<file path="src/rtl/div_clk_ctrl.sv">
// div_clk_ctrl: run-time reconfigurable clock divider; ratio changes, starts and stops land only on period boundaries.
module div_clk_ctrl #(
    parameter int CNT_W       = 8,
    parameter int DIV_DEFAULT = 5
) (
    input  logic             clk,
    input  logic             rst,
    input  logic             en,
    input  logic             cfg_valid,
    input  logic [CNT_W-1:0] cfg_div,
    output logic             cfg_ready,
    output logic             cfg_err,
    output logic             clk_out,
    output logic             tick,
    output logic             busy,
    output logic [CNT_W-1:0] cur_div
);
    localparam logic [1:0] IDLE = 2'd0;
    localparam logic [1:0] RUN  = 2'd1;
    localparam logic [1:0] PEND = 2'd2;

    logic [1:0]       state, state_nx;
    logic [CNT_W-1:0] cnt, cnt_nx, pend_div, pend_nx, div_nx, h;
    logic             hs, ok, acc, wrap;

    assign cfg_ready = state != PEND;
    assign busy      = state != IDLE;
    assign hs        = cfg_valid & cfg_ready;
    assign ok        = cfg_div >= CNT_W'(2);
    assign acc       = hs & ok;
    assign wrap      = busy & (cnt == cur_div - CNT_W'(1));
    // high time uses the ratio of the period being counted
    assign h         = cur_div - (cur_div >> 1);

    always_comb begin
        state_nx = state;
        cnt_nx   = cnt + CNT_W'(1);
        pend_nx  = acc ? cfg_div : pend_div;
        div_nx   = cur_div;
        if (state == IDLE) begin
            cnt_nx   = '0;
            div_nx   = acc ? cfg_div : cur_div;
            state_nx = en ? RUN : IDLE;
        end else if (wrap) begin
            cnt_nx   = '0;
            // a ratio accepted on a stopping wrap has no later boundary, so it loads directly
            div_nx   = (acc & ~en) ? cfg_div : (state == PEND) ? pend_div : cur_div;
            state_nx = !en ? IDLE : acc ? PEND : RUN;
        end else begin
            state_nx = acc ? PEND : state;
        end
    end

    always_ff @(posedge clk or negedge rst) begin
        if (!rst) begin
            state    <= IDLE;
            cnt      <= '0;
            cur_div  <= CNT_W'(DIV_DEFAULT);
            pend_div <= '0;
            clk_out  <= 1'b0;
            tick     <= 1'b0;
            cfg_err  <= 1'b0;
        end else begin
            state    <= state_nx;
            cnt      <= cnt_nx;
            cur_div  <= div_nx;
            pend_div <= pend_nx;
            clk_out  <= (state_nx != IDLE) && (cnt_nx < h);
            tick     <= (state_nx != IDLE) && (cnt_nx == '0);
            cfg_err  <= hs & ~ok;
        end
    end
endmodule
</file>
<file path="config.mk">
export PLATFORM = ihp-sg13g2
export DESIGN_NAME = div_clk_ctrl
export DESIGN_NICKNAME = d
export VERILOG_FILES = /design/src/rtl/div_clk_ctrl.sv
export SDC_FILE = /design/constraint.sdc
export NUM_CORES = 1
export LEC_CHECK = 0
export BUFFER_PORTS_ARGS = -buffer_cell sg13g2_buf_2
export CORE_MARGIN = 30
export CORE_UTILIZATION = 40
export CTS_CLUSTER_SIZE = 5
export DETAILED_ROUTE_END_ITERATION = 7
export GPL_TIMING_DRIVEN = 0
export HOLD_SLACK_MARGIN = 0.15
export PLACE_DENSITY = 0.58
export REMOVE_ABC_BUFFERS = 1
export SYNTH_ARGS = -nofsm -noshare
export SYNTH_HDL_FRONTEND = slang
export SYNTH_SLANG_ARGS = --single-unit
export TNS_END_PERCENT = 5
</file>
<file path="constraint.sdc">
create_clock -name clk -period 2 [get_ports clk]
set_clock_uncertainty 0.15 [all_clocks]
set_input_delay 0.4 -clock clk [delete_from_list [all_inputs] [get_ports clk]]
set_output_delay 0.4 -clock clk [all_outputs]
set_load 0.01 [all_outputs]
</file>
<file path="ihp-sg13g2_excerpts/config.mk">
# From ihp-sg13g2/config.mk (excerpt)
# A value set with ?= is a default, which the design's own settings replace.
export DONT_USE_CELLS += \
sg13g2_lgcp_1 \
sg13g2_sighold \
sg13g2_slgcp_1 \
sg13g2_dfrbp_2
export MIN_ROUTING_LAYER    ?= Metal2
export MAX_ROUTING_LAYER    ?= Metal5
</file>
<file path="ihp-sg13g2_excerpts/tech.lef">
# From ihp-sg13g2/lef/sg13g2_tech.lef (excerpt)
LAYER Metal1
  TYPE ROUTING ;
  DIRECTION HORIZONTAL ;
  PITCH 0.42 ;
  WIDTH 0.16 ;
END Metal1
LAYER Metal2
  TYPE ROUTING ;
  DIRECTION VERTICAL ;
  PITCH 0.48 ;
  WIDTH 0.20 ;
END Metal2
LAYER Metal3
  TYPE ROUTING ;
  DIRECTION HORIZONTAL ;
  PITCH 0.42 ;
  WIDTH 0.20 ;
END Metal3
LAYER Metal4
  TYPE ROUTING ;
  DIRECTION VERTICAL ;
  PITCH 0.48 ;
  WIDTH 0.20 ;
END Metal4
LAYER Metal5
  TYPE ROUTING ;
  DIRECTION HORIZONTAL ;
  PITCH 0.42 ;
  WIDTH 0.20 ;
END Metal5
# From ihp-sg13g2/lef/sg13g2_stdcell.lef (excerpt)
SITE CoreSite
  CLASS CORE ;
  SIZE 0.48 BY 3.78 ;
END CoreSite
</file>
<file path="ihp-sg13g2_excerpts/setRC.tcl">
# From ihp-sg13g2/setRC.tcl (excerpt)
# kohm/um and pF/um, for estimates until the routed wires are extracted.
set_layer_rc -layer Metal2 -resistance 2.53519E-03 -capacitance 1.69121E-04
set_layer_rc -layer Metal3 -resistance 1.54329E-03 -capacitance 1.82832E-04
set_layer_rc -layer Metal4 -resistance 6.31424E-04 -capacitance 1.66454E-04
set_layer_rc -layer Metal5 -resistance 6.84051E-04 -capacitance 8.57431E-05
set_wire_rc -signal -resistance 2.07259E-03 -capacitance 1.73072E-04
set_wire_rc -clock -resistance 2.48603E-03 -capacitance 1.44812E-04
</file>
<file path="ihp-sg13g2_excerpts/cells.lib">
/* Parts of the Liberty data used for synthesis and timing (excerpt, values as in the source). It
   holds, for a selection of cell families, the type with the most instances after synthesis of the
   first run. It also covers part of the worst setup path after synthesis of the first run. Delay
   tables are given for some arcs of that path, cut to the rows and columns near its slews and
   loads. Of an arc's conditions, only those that set its delay on the path are kept. Further tables
   are examples, with their first few index points only. Everything else is left out. */
/* ihp-sg13g2/lib/sg13g2_stdcell_typ_1p20V_25C.lib */
library (sg13g2_stdcell_typ_1p20V_25C) {
  delay_model : table_lookup;
  capacitive_load_unit (1,pf);
  leakage_power_unit : "1pW";
  time_unit : "1ns";
  voltage_unit : "1V";
  nom_temperature : 25;
  nom_voltage : 1.2;
  operating_conditions (sg13g2_stdcell_typ_1p20V_25C) {
    process : 1;
    temperature : 25;
    voltage : 1.2;
  }
  lu_table_template (TIMING_DELAY_7x7ds1) {
    variable_1 : input_net_transition;
    variable_2 : total_output_net_capacitance;
  }
  power_lut_template (passive_POWER_7x1ds1) {
    variable_1 : input_transition_time;
  }
  cell (sg13g2_a21oi_1) {
    area : 9.072;
    cell_leakage_power : 114.477;
    pin (Y) {
      direction : "output";
      function : "!((A1*A2)+B1)";
    }
    pin (A1) {
      direction : "input";
      capacitance : 0.00301392;
    }
    pin (A2) {
      direction : "input";
      capacitance : 0.00304949;
    }
    pin (B1) {
      direction : "input";
      capacitance : 0.00287829;
    }
  }
  cell (sg13g2_a221oi_1) {
    area : 14.5152;
    pin (Y) {
      direction : "output";
      function : "!((A1*A2)+(B1*B2)+C1)";
      timing () {
        related_pin : "C1";
        timing_sense : negative_unate;
        timing_type : combinational;
        when : "(!A1 * !A2 * B1 * !B2)";
        cell_rise (TIMING_DELAY_7x7ds1) {
          index_1 ("0.0186, 0.0966, 0.174");
          index_2 ("0.001, 0.0234");
          values ( \
            "0.0608354, 0.227885", \
            "0.0892334, 0.26018", \
            "0.109292, 0.292247" \
          );
        }
      }
    }
    pin (A1) {
      direction : "input";
      capacitance : 0.00296655;
    }
    pin (A2) {
      direction : "input";
      capacitance : 0.00300247;
    }
    pin (B1) {
      direction : "input";
      capacitance : 0.00292453;
    }
    pin (B2) {
      direction : "input";
      capacitance : 0.00302059;
    }
    pin (C1) {
      direction : "input";
      capacitance : 0.0028559;
    }
  }
  cell (sg13g2_dfrbpq_1) {
    area : 48.9888;
    cell_leakage_power : 510.516;
    pin (Q) {
      direction : "output";
      function : "IQ";
      timing () {
        related_pin : "CLK";
        timing_sense : non_unate;
        timing_type : rising_edge;
        cell_rise (TIMING_DELAY_7x7ds1) {
          index_1 ("0.0186, 0.0966, 0.174");
          index_2 ("0.0234, 0.039");
          values ( \
            "0.221556, 0.264872", \
            "0.259702, 0.303134", \
            "0.28525, 0.328671" \
          );
        }
      }
    }
    pin (CLK) {
      direction : "input";
      capacitance : 0.00276968;
      internal_power () {
        rise_power (passive_POWER_7x1ds1) {
          index_1 ("0.0186, 0.0966");
          values ( \
            "0.0110468, 0.0106605" \
          );
        }
      }
    }
    pin (D) {
      direction : "input";
      capacitance : 0.00141962;
    }
    pin (RESET_B) {
      direction : "input";
      capacitance : 0.00508666;
    }
    ff (IQ,IQN) {
      clear : "RESET_B'";
      clocked_on : "CLK";
      next_state : "D";
    }
  }
  cell (sg13g2_mux2_1) {
    area : 18.144;
    cell_leakage_power : 246.339;
    pin (X) {
      direction : "output";
      function : "(!S*A0)+(S*A1)";
      timing () {
        related_pin : "S";
        timing_sense : negative_unate;
        timing_type : combinational;
        when : "(A0 * !A1)";
        cell_rise (TIMING_DELAY_7x7ds1) {
          index_1 ("0.0966, 0.174");
          index_2 ("0.001, 0.0234, 0.039");
          values ( \
            "0.148863, 0.218209, 0.261906", \
            "0.169573, 0.238893, 0.282511" \
          );
        }
      }
    }
    pin (A0) {
      direction : "input";
      capacitance : 0.00278055;
    }
    pin (A1) {
      direction : "input";
      capacitance : 0.00288461;
    }
    pin (S) {
      direction : "input";
      capacitance : 0.00505031;
    }
  }
  cell (sg13g2_nand2_1) {
    area : 7.2576;
    cell_leakage_power : 81.2456;
    pin (Y) {
      direction : "output";
      function : "!(A*B)";
    }
    pin (A) {
      direction : "input";
      capacitance : 0.00288593;
    }
    pin (B) {
      direction : "input";
      capacitance : 0.00297812;
    }
  }
  cell (sg13g2_nand3_1) {
    area : 9.072;
    pin (Y) {
      direction : "output";
      function : "!(A*B*C)";
      timing () {
        related_pin : "C";
        timing_sense : negative_unate;
        timing_type : combinational;
        cell_fall (TIMING_DELAY_7x7ds1) {
          index_1 ("0.0186, 0.0966");
          index_2 ("0.001, 0.0234, 0.039");
          values ( \
            "0.0571511, 0.192513, 0.285443", \
            "0.0828929, 0.223763, 0.317191" \
          );
        }
      }
    }
    pin (A) {
      direction : "input";
      capacitance : 0.00287977;
    }
    pin (B) {
      direction : "input";
      capacitance : 0.00300949;
    }
    pin (C) {
      direction : "input";
      capacitance : 0.00297917;
    }
  }
  cell (sg13g2_o21ai_1) {
    area : 9.072;
    cell_leakage_power : 126.64;
    pin (Y) {
      direction : "output";
      function : "!((A1+A2)*B1)";
    }
    pin (A1) {
      direction : "input";
      capacitance : 0.00337155;
    }
    pin (A2) {
      direction : "input";
      capacitance : 0.0033406;
    }
    pin (B1) {
      direction : "input";
      capacitance : 0.00320963;
    }
  }
}
</file>
Yosys cells after proc, flatten, opt, wreduce, memory -nomap -nowiden
Cells that the tools add are included.
{"block": "classes", "n_eq_ne": 4, "n_div": 0, "addsub": 3, "n_mux": 13, "shifts": 0, "reduce_logical": 9, "bitwise": 7, "order_cmp": 2, "multipliers": 0}
{"op": "two-way mux 8 bit", "n": 7}
{"op": "two-way mux 2 bit", "n": 5}
{"op": "adder 8 x 1 -> 8 bit, second input constant", "n": 1}
{"op": "== test 8 bit", "n": 1}
{"op": "greater-or-equal comparator 8 x 2 -> 1 bit, second input constant", "n": 1}
{"op": "logical NOT 8 bit", "n": 1}
{"op": "< comparator 8 bit", "n": 1}
{"op": "subtractor 8 x 1 -> 8 bit, second input constant", "n": 1}
{"op": "subtractor 8 x 7 -> 8 bit", "n": 1}
{"op": "nonzero test 2 bit", "n": 3}
{"op": "AND 1 bit", "n": 5}
{"op": "!= test 2 bit, second input constant", "n": 2}
{"op": "AND reduction 3 bit", "n": 1}
{"op": "nonzero test 3 bit", "n": 1}
{"op": "== test 2 bit, second input constant", "n": 1}
{"op": "logical AND 1 bit", "n": 2}
{"op": "logical NOT 2 bit", "n": 1}
{"op": "inverter 1 bit", "n": 2}
{"op": "two-way mux 1 bit", "n": 1}
{"block": "totals", "elab_cells": 45, "out_inout_bits": 13, "reg_bits": 29, "inputBits": 12, "mem_count": 0, "mem_bits_ro": 0, "mem_bits_rw": 0, "latchBits": 0}

Longest topological paths before layout
Gate-level depths: netlist of the first run.
{"block": "logic_depth", "depth_word": 9, "mapped_depth": 12, "mapped_depth_nobuf": 10}

Worst setup path after synthesis of the first run
OpenSTA, ideal clock, no wires.
{"block": "synth_timing", "path_type": "register to register", "startpoint": "register cur_div[1]", "endpoint": "register clk_out", "synth_period_minus_slack_ns": 1.719, "slack_ns": 0.281, "setup_time_ns": 0.116, "path_buffers": 1, "stages_incl_launch_ff": 11, "arrival_time_ns": 1.454, "required_ns": 1.734, "cell_sequence": "dfrbpq_1 -> nand2b_1 -> nor2_1 -> and2_1 -> buf_1 -> nand4_1 -> mux2_1 -> nand3_1 -> mux2_1 -> a221oi_1 -> or2_1"}
{"block": "synth_via", "elab_chain_len": 7, "elab_cells_between_ends": 11, "cone_classes": "add/sub (2); order compare (1); eq/ne (1); mux (4); bitwise (1); reduce/logical (2)"}
{"item": "start, declared", "line_no": "16", "text": "output logic [CNT_W-1:0] cur_div"}
{"item": "start signal, assigned", "line_no": "58", "text": "cur_div <= CNT_W'(DIV_DEFAULT);"}
{"item": "start signal, assigned", "line_no": "66", "text": "cur_div <= div_nx;"}
{"item": "subtractor 8 x 1 -> 8 bit", "line_no": "31", "text": "assign wrap = busy & (cnt == cur_div - CNT_W'(1));"}
{"item": "== test 8 bit", "line_no": "31"}
{"item": "AND 1 bit", "line_no": "31"}
{"item": "two-way mux 8 bit / two-way mux 2 bit (equally long branches)", "line_no": "44", "text": "end else if (wrap) begin"}
{"item": "two-way mux 8 bit / two-way mux 2 bit (equally long branches)", "line_no": "40", "text": "if (state == IDLE) begin"}
{"item": "< comparator 8 bit / nonzero test 2 bit (equally long branches)", "line_no": "68", "text": "clk_out <= (state_nx != IDLE) && (cnt_nx < h);"}
{"item": "logical AND 1 bit (*)", "line_no": "68"}
{"item": "end signal, assigned", "line_no": "68"}
{"item": "end, declared", "line_no": "13", "text": "output logic clk_out,"}
Every way passes the cells marked *; elsewhere a longest branch is shown, timed or not.
A chain may end at the register's enable or synchronous reset.

Worst setup path after layout of the first run
{"block": "layout_timing", "startpoint": "register state[0]", "endpoint": "register clk_out"}
{"block": "layout_via", "elab_chain_len": 9, "elab_cells_between_ends": 16, "cone_classes": "order compare (1); eq/ne (1); mux (7); bitwise (3); reduce/logical (4)"}
{"item": "start, declared", "line_no": "22", "text": "logic [1:0] state, state_nx;"}
{"item": "start signal, assigned", "line_no": "64", "text": "state <= state_nx;"}
{"item": "parallel branches: the longest is 8 deep, another holds < comparator 8 bit"}
{"item": "logical AND 1 bit (*)", "line_no": "68"}
Mark *: on every way between the ends.

Use of the excerpt's cells after synthesis of the first run
{"cell": "dfrbpq_1", "n": 29, "total_area_um2": 1420.7}
{"cell": "nand2_1", "n": 24, "total_area_um2": 174.2}
{"cell": "a21oi_1", "n": 22, "total_area_um2": 199.6}
{"cell": "o21ai_1", "n": 17, "total_area_um2": 154.2}
{"cell": "mux2_1", "n": 15, "total_area_um2": 272.2}
{"cell": "nand3_1", "n": 7, "total_area_um2": 63.5}
{"cell": "a221oi_1", "n": 3, "total_area_um2": 43.5}
{"cell": "other types (22)", "n": 105, "total_area_um2": 1028.7}
{"cell": "all cells", "n": 222, "total_area_um2": 3356.5}

Worst setup path after synthesis of the first run, arc by arc
OpenSTA, ideal clock, no wires.
{"block": "synth_path_start", "path_type": "register to register", "launch_clock_arrival_ns": 0.0000}
{"cell": "dfrbpq_1", "pins": "CLK to Q", "edge_in_out": "rise to rise", "input_slew_ns": 0.0000, "load_cap_pF": 0.0334, "arc_delay_ns": 0.2403}
{"cell": "nand2b_1", "pins": "B to Y", "edge_in_out": "rise to fall", "input_slew_ns": 0.1434, "load_cap_pF": 0.0090, "arc_delay_ns": 0.1113}
{"cell": "nor2_1", "pins": "B to Y", "edge_in_out": "fall to rise", "input_slew_ns": 0.0776, "load_cap_pF": 0.0110, "arc_delay_ns": 0.1160}
{"cell": "and2_1", "pins": "B to X", "edge_in_out": "rise to rise", "input_slew_ns": 0.1153, "load_cap_pF": 0.0023, "arc_delay_ns": 0.1109}
{"cell": "buf_1", "pins": "A to X", "edge_in_out": "rise to rise", "input_slew_ns": 0.0284, "load_cap_pF": 0.0264, "arc_delay_ns": 0.1281}
{"cell": "nand4_1", "pins": "D to Y", "edge_in_out": "rise to fall", "input_slew_ns": 0.1159, "load_cap_pF": 0.0108, "arc_delay_ns": 0.1932}
{"cell": "mux2_1", "pins": "S to X", "edge_in_out": "fall to rise", "input_slew_ns": 0.1661, "load_cap_pF": 0.0031, "arc_delay_ns": 0.1740}
{"cell": "nand3_1", "pins": "C to Y", "edge_in_out": "rise to fall", "input_slew_ns": 0.0340, "load_cap_pF": 0.0028, "arc_delay_ns": 0.0734}
{"cell": "mux2_1", "pins": "A1 to X", "edge_in_out": "fall to fall", "input_slew_ns": 0.0537, "load_cap_pF": 0.0061, "arc_delay_ns": 0.1282}
{"cell": "a221oi_1", "pins": "C1 to Y", "edge_in_out": "fall to rise", "input_slew_ns": 0.0445, "load_cap_pF": 0.0025, "arc_delay_ns": 0.0812}
{"cell": "or2_1", "pins": "A to X", "edge_in_out": "rise to rise", "input_slew_ns": 0.1032, "load_cap_pF": 0.0014, "arc_delay_ns": 0.0968}
{"block": "synth_path_end", "arrival_time_ns": 1.4536, "required_ns": 1.7343, "slack_ns": 0.2808}

==> results.md, run 1 <==
* Total track usage at around 4.1%
* HP Class: register to register
* Worst Hold Launch: pend_div[7]
* Leakage at 287 nW
* Setup violations, final at 0
* Clock-pin transition on the worst setup and hold timing paths at approximately 0.04 ns
* DR WL/cell at about 24 um
* Power, Total at 0.00110 W
* Antenna-violating nets left at 0
* Total CTS buffers at 9
* Number of global-route vias before repair at 1744
* Vias per cell at 6.15
* Core outline area at 8270 um2
* Worst Setup Path Type: register to register
* TritonCTS sink count at 29
* Seq/Total Area, Yosys at a little over two fifths
* Status: finished, final reports clean
* DR DRC count at 0
* Synthesized area per cell at 15.1 um2
* Die area at 23000 um2
* Antenna Cells at 0
* Commonest cells after routing, fill and taps aside: buf_2, dfrbpq_1, nand2_1, a21oi_1, buf_1
* Final wirelength at 6810 um
* Worst R2R Path Depth at 13
* Synth Instances at 222
* Drt pass-1 iters at 4
* Cells after DPL at roughly 250
* Synthesis-to-finish area growth at 17.7%
* Synth cell types at 29
* Cell Area, Synth at 3360 um2
* Commonest non-fill, non-tap cell in the layout: buf_2
* Crit path DAT at ~1.9 ns
* Hold Path Stages at 2
* H-tree Lvls at 3
* RR Endpoint: clk_out
* Setup ws final at 0.0364 ns
* Worst vdd ir at 2.52 mV
* Die height at 152 um
* Number of fill cells at 508
* Critical Path RT at 1.95 ns
* Worst Setup Start Kind: register
* Die width at between 150 and 200 um
* TritonCTS clock tree: done
* # Taps at 0
* Final core utilization at between 40% and 50%
* Max-capacitance violation count at 0
* Maximum clock path buffer count at 2
* Final hold viol count at 0
* Pre-CTS WS at -0.271 ns
* Vias at 1722
* Fmax at 509 MHz
* RR Startpoint: state[0]
* Ys Warns at 1
* Fraction of layout cells with a size suffix above 1 at around a fifth
* Hold Path Sink: pend_div[7]
* Fin crit share at 98.2%
* Nets at 291
* Port Buf Inserts at 24
* Global-route wire length before repair at ~11000 um
* Row count at 24
* CP endpoint kind: register
* Initial core utilization at between 40% and 50%
* Clk Latency, worst-skew pair at ~0.22 ns
* GR Overflow Total at 0
* Iter 0 DRT Violations at 110
* Actual slew at the worst max-slew pin at roughly 0.25 ns
* Crit path max fanout at 8
* Crit path time final at 1.96 ns
* Post-DP HPWL at 5170 um
* Power Density at 277 nW/um2
* Initial antenna violation count at 0
* Pins over their fanout limit at 0
* Fin cells at 280
* R2R Setup Slk at approximately 0.036 ns
* Worst slew margin at 89.9%
* Largest net degree at the start of global routing at 9
* Final RePlAce weighted congestion at 0.502
* Seq cells post-synth at 29
* Top Ports at 25
* Max-slew violations at 0
* Root buf cell: buf_4
critical path: stages (launching register included):
cell	delay [ns]
dfrbpq_1	0.23
nor2_2	0.06
buf_2	0.13
inv_2	0.10
nand4_1	0.13
a221oi_1	0.17
buf_2	0.12
buf_1	0.08
a221oi_1	0.08
buf_2	0.12
nor2_2	0.08
nand4_1	0.12
a221oi_1	0.17
or2_1	0.11
where the power goes:
part            total, W  internal [W]  switching, W
Clock           0.000313      0.000169      0.000144
Sequential      0.000761      0.000761             0
Combinational  0.0000221    0.00000843     0.0000136
flip-flops by register name (all words and copies together) (netlist names):
register and cells:
pend_div 8, state 2, cnt 8, cur_div 8, cfg_err 1, tick 1, clk_out 1
repair_timing:
action                                  4_1_cts  5_1_grt
pin swaps                                     2       14
gates resized for setup                       9       15
setup buffers                                 5        9
endpoints found under the setup margin        9        7
hold buffers                                  0        0
synth_stat cells:
cell      instances  share of area (%)
a221oi_1          3                1.3
nand2b_1          5                1.4
nand2_1          24                5.2
a21o_1            1               0.38
inv_1            14                2.3
or2_1             3               0.81
nor2_1           15                3.2
a22oi_1           3               0.97
nor2_2            2               0.65
and4_1            3                1.3
buf_4             1               0.43
nor4_1            4                1.3
dfrbpq_1         29                 42
or4_1             1               0.43
nand4_1           4                1.3
a21oi_1          22                5.9
o21ai_1          17                4.6
and3_1            1               0.38
or3_1             2               0.76
buf_1             6                1.3
and2_1            6                1.6
nor3_1            9                2.4
mux2_1           15                8.1
nor2b_1           5                1.4
nand3_1           7                1.9
xor2_1            6                2.6
xnor2_1          10                4.3
nor4_2            1               0.65
buf_2             3               0.81
per-layer routing:
metal | vias up | GRT usage (%) | routed length, um
Metal2 | 787 | 9.56 | 3540
Metal1 | 907 | - | -
Metal5 | - | 0 | 0
Metal3 | 28 | 7.07 | 3120
Metal4 | 0 | 0 | 147
through the flow:
step | hold WS, ns | setup TNS (ns) | cell area, um2
3_3_place_gp | 0.146 | -2.50 | 3490
2_1_floorplan | 0.128 | 0 | 3270
6_report | 0.159 | 0 | 3950
3_5_place_dp | 0.154 | -1.84 | 3620
4_1_cts | 0.165 | -0.00448 | 3830
5_1_grt | 0.181 | -0.0205 | 3950
area by class of cell:
| type | instances | area, um2 | area share (%) |
|---|---|---|---|
| multi-input combinational | 169 | 1790 | 45.4 |
| sequential | 29 | 1430 | 36.1 |
| clock buffer | 9 | 131 | 3.31 |
| clock inverter | 3 | 16.3 | 0.413 |
| inverter | 14 | 78.0 | 1.97 |
| timing repair buffer | 56 | 504 | 12.8 |
worst max path at each step:
| stage | depth (start not counted) | start | slack [ns] | endpoint |
|---|---|---|---|---|
| floorplan | 7 | cfg_div[6] | 0.18 | cur_div[4] |
| global placement | 9 | cur_div[1] | -0.31 | cur_div[0] |
| detailed placement | 12 | cur_div[2] | -0.27 | cur_div[4] |
| CTS | 11 | cur_div[1] | -0.004 | clk_out |
| global route | 13 | cur_div[3] | -0.02 | clk_out |
| finish | 13 | state[0] | 0.04 | clk_out |
logic make-up after synthesis:
group | Yosys count | synth area share [%]
flip-flops | 29 | 42.3
buffers and inverters | 24 | 4.81
XOR/XNOR | 16 | 6.92
AO/OA/AOI/OAI | 46 | 13.2
AND/OR/NAND/NOR | 92 | 24.6
multiplexers | 15 | 8.11
Note: power is estimated with default switching activity, not from simulation.
==> run 2, diff against run 1 <==
Settings changed: ABC_AREA from default to 1, GPL_TIMING_DRIVEN 0 to 1.
==> results.md, run 2 <==
* Commonest cells after routing, fill and taps aside: nand2_1, inv_1, nor2_1, buf_1
* Drt pass-1 iters at 4
* Pre-CTS WS at 0.0127 ns
* Worst vdd ir at about 5.9 mV
* Power Density at 685 nW/um2
* Setup ws final at 0.106 ns
* # Taps at 0
* Prevailing post-synth register cell: dfrbpq_1
* Total track usage at 4.11%
* Antenna Cells at 0
* Power, Total at ~0.0026 W
* Antenna-violating nets left at 0
* Die height at 151 um
* Top Registers: cnt (8), cur_div (8), pend_div (8)
* Status: finished, final reports clean
* Max-slew violations at 0
* Metal2 Use GR at 9.60%
* Maximum clock path buffer count at 2
* Vias per cell at 5.33
* Worst Setup Path Type: register to register
* Seq/Total Area, Yosys at 43.3%
* Most frequent cells after synthesis: nand2_1, inv_1, nor2_1
* DR DRC count at 0
* Most common cell in the netlist: nand2_1
* Clk Latency, worst-skew pair at 0.22 ns
* HP Class: register to register
* Synth cell types at 28
* Pins over their fanout limit at 0
* Multi-input gate area at 1610 um2
* Port Buf Inserts at 24
* Ys Warns at 1
* Cell Area, Synth at 3280 um2
* GR peak layer: Metal2
* Fmax at 528 MHz
* Number of fill cells at around 500
* Worst R2R Path Depth at 21
* Synth top area cells: dfrbpq_1, nand2_1, nor2_1
* Cell taking the most area after synthesis: dfrbpq_1
* Crit path max fanout at 5
* Seq cells post-synth at 29
* Final wirelength at 6510 um
* Finished Cell Area at 3860 um2
* Die width at roughly 150 um
* Worst slew margin at 91.7%
* Setup TNS at 0 ns
* Vias at 1659
* Die area at between 20000 and 25000 um2
* GR Util Metal3 at 7.09%
* Post-DP HPWL at between 5000 and 6000 um
* Total CTS buffers at 9
* Share of the synthesized area in the top cell type at 43.3%
* Synthesized area per cell at 13.3 um2
* Crit path DAT at 1.84 ns
* TritonCTS sink count at 29
* Final RePlAce weighted congestion at 0.498
* Area post-placement at around 3600 um2
* Initial core utilization at 41.8%
* Global-route wire length before repair at 9990 um
* Largest net degree at the start of global routing at 9
* GR Overflow Total at 0
* Nets at about 320
* Fraction of layout cells with a size suffix above 1 at 19.9%
* Number of global-route vias before repair at roughly 1.7k
* Critical Path RT at 1.95 ns
* Synthesis-to-finish area growth at 17.7%
* Iter 0 DRT Violations at between 60 and 70
* Initial antenna violation count at 0
* Root buf cell: buf_4
* Clock-pin transition on the worst setup and hold timing paths at 0.04 ns
* Reg area at about 1400 um2
* DR WL/cell at 20.9 um
* Final hold viol count at 0
* Leakage at 261 nW
* CP endpoint kind: register
* Setup violations, final at 0
* Synth Instances at roughly 250
* Worst Setup Start Kind: register
* Fin crit share at 94.7%
* TritonCTS clock tree: done
* Max-capacitance violation count at 0
* Row count at 23
* GR Layer Usage Metal4 at 0%
* Top Ports at 25
* Commonest non-fill, non-tap cell in the layout: nand2_1
* Core outline area at 7850 um2
* Crit path time final at between 1.5 and 2 ns
* Final core utilization at 49.3%
* H-tree Lvls at 3
* Actual slew at the worst max-slew pin at 0.208 ns
* Hold Path Stages at 2
-- run 2: critical path, stage by stage, from the launching register on --
cell and delay (ns):
dfrbpq_2 0.20, inv_4 0.04, nand3_1 0.17, buf_2 0.13, nand2_2 0.04, nand2_2 0.04
nand2_1 0.04, nand2_1 0.06, nor2_1 0.07, nand3_1 0.10, nor2_2 0.13, buf_1 0.10
nor3_2 0.05, nor2b_1 0.06, nand2_1 0.07, nand2_2 0.05, nand2_2 0.05, nand2_2 0.03
nand2_2 0.04, nand2_2 0.03, nand2_2 0.05, a21oi_2 0.06
-- run 2: per-stage QoR --
| step | cells | hold slack, ns |
|---|---|---|
| floorplan | 243 | 0.131 |
| global placement | 285 | 0.143 |
| detailed placement | 285 | 0.145 |
| CTS | 300 | 0.158 |
| global route | 311 | 0.178 |
| finish | 311 | 0.158 |
-- run 2: power by group --
group          internal (W)  switching (W)
clock network      0.000168       0.000141
registers           0.00109       0.000103
logic              0.000480       0.000663
total               0.00174       0.000907
-- run 2: kinds of logic (layout without fill, tap and decap cells) --
group,count (synthesis),after routing,synth area share (%)
AOI/OAI and AO/OA,33,33,9.78
xor gates and xnor gates,10,10,4.42
buffers and inverters,44,108,8.35
DFF,29,29,43.3
muxes,2,2,1.11
and+or+nand+nor,129,129,33.1
-- run 2: path summary, 6_finish.rpt --
path / start / endpoint / slack (ns)
max in group asynchronous: rst / pend_div[0] / 1.15
min reg2reg: pend_div[4] / pend_div[4] / 0.16
max: cur_div[1] / clk_out / 0.11
min in group asynchronous: rst / pend_div[7] / 0.28
max reg2reg: cur_div[1] / clk_out / 0.11
min: pend_div[4] / pend_div[4] / 0.16
-- run 2: final cells by class --
type / count / share of cell area (%)
inverters: 40 / 5.92
clock inverters: 3 / 0.423
repair buffers: 56 / 11.7
multi-input cells: 174 / 41.6
flip-flops and latches: 29 / 36.9
clock buffers: 9 / 3.38
-- run 2: per-layer routing --
metal	vias to the layer above	wire length (um)
Metal5	-	0
Metal3	20	3000
Metal2	705	3330
Metal1	934	-
Metal4	0	172
-- run 2: what timing repair did --
item	4_1_cts	5_1_grt
gates resized for setup	0	12
hold buffers	0	0
setup buffers	3	12
endpoints found under the setup margin	2	10
pin swaps	0	7
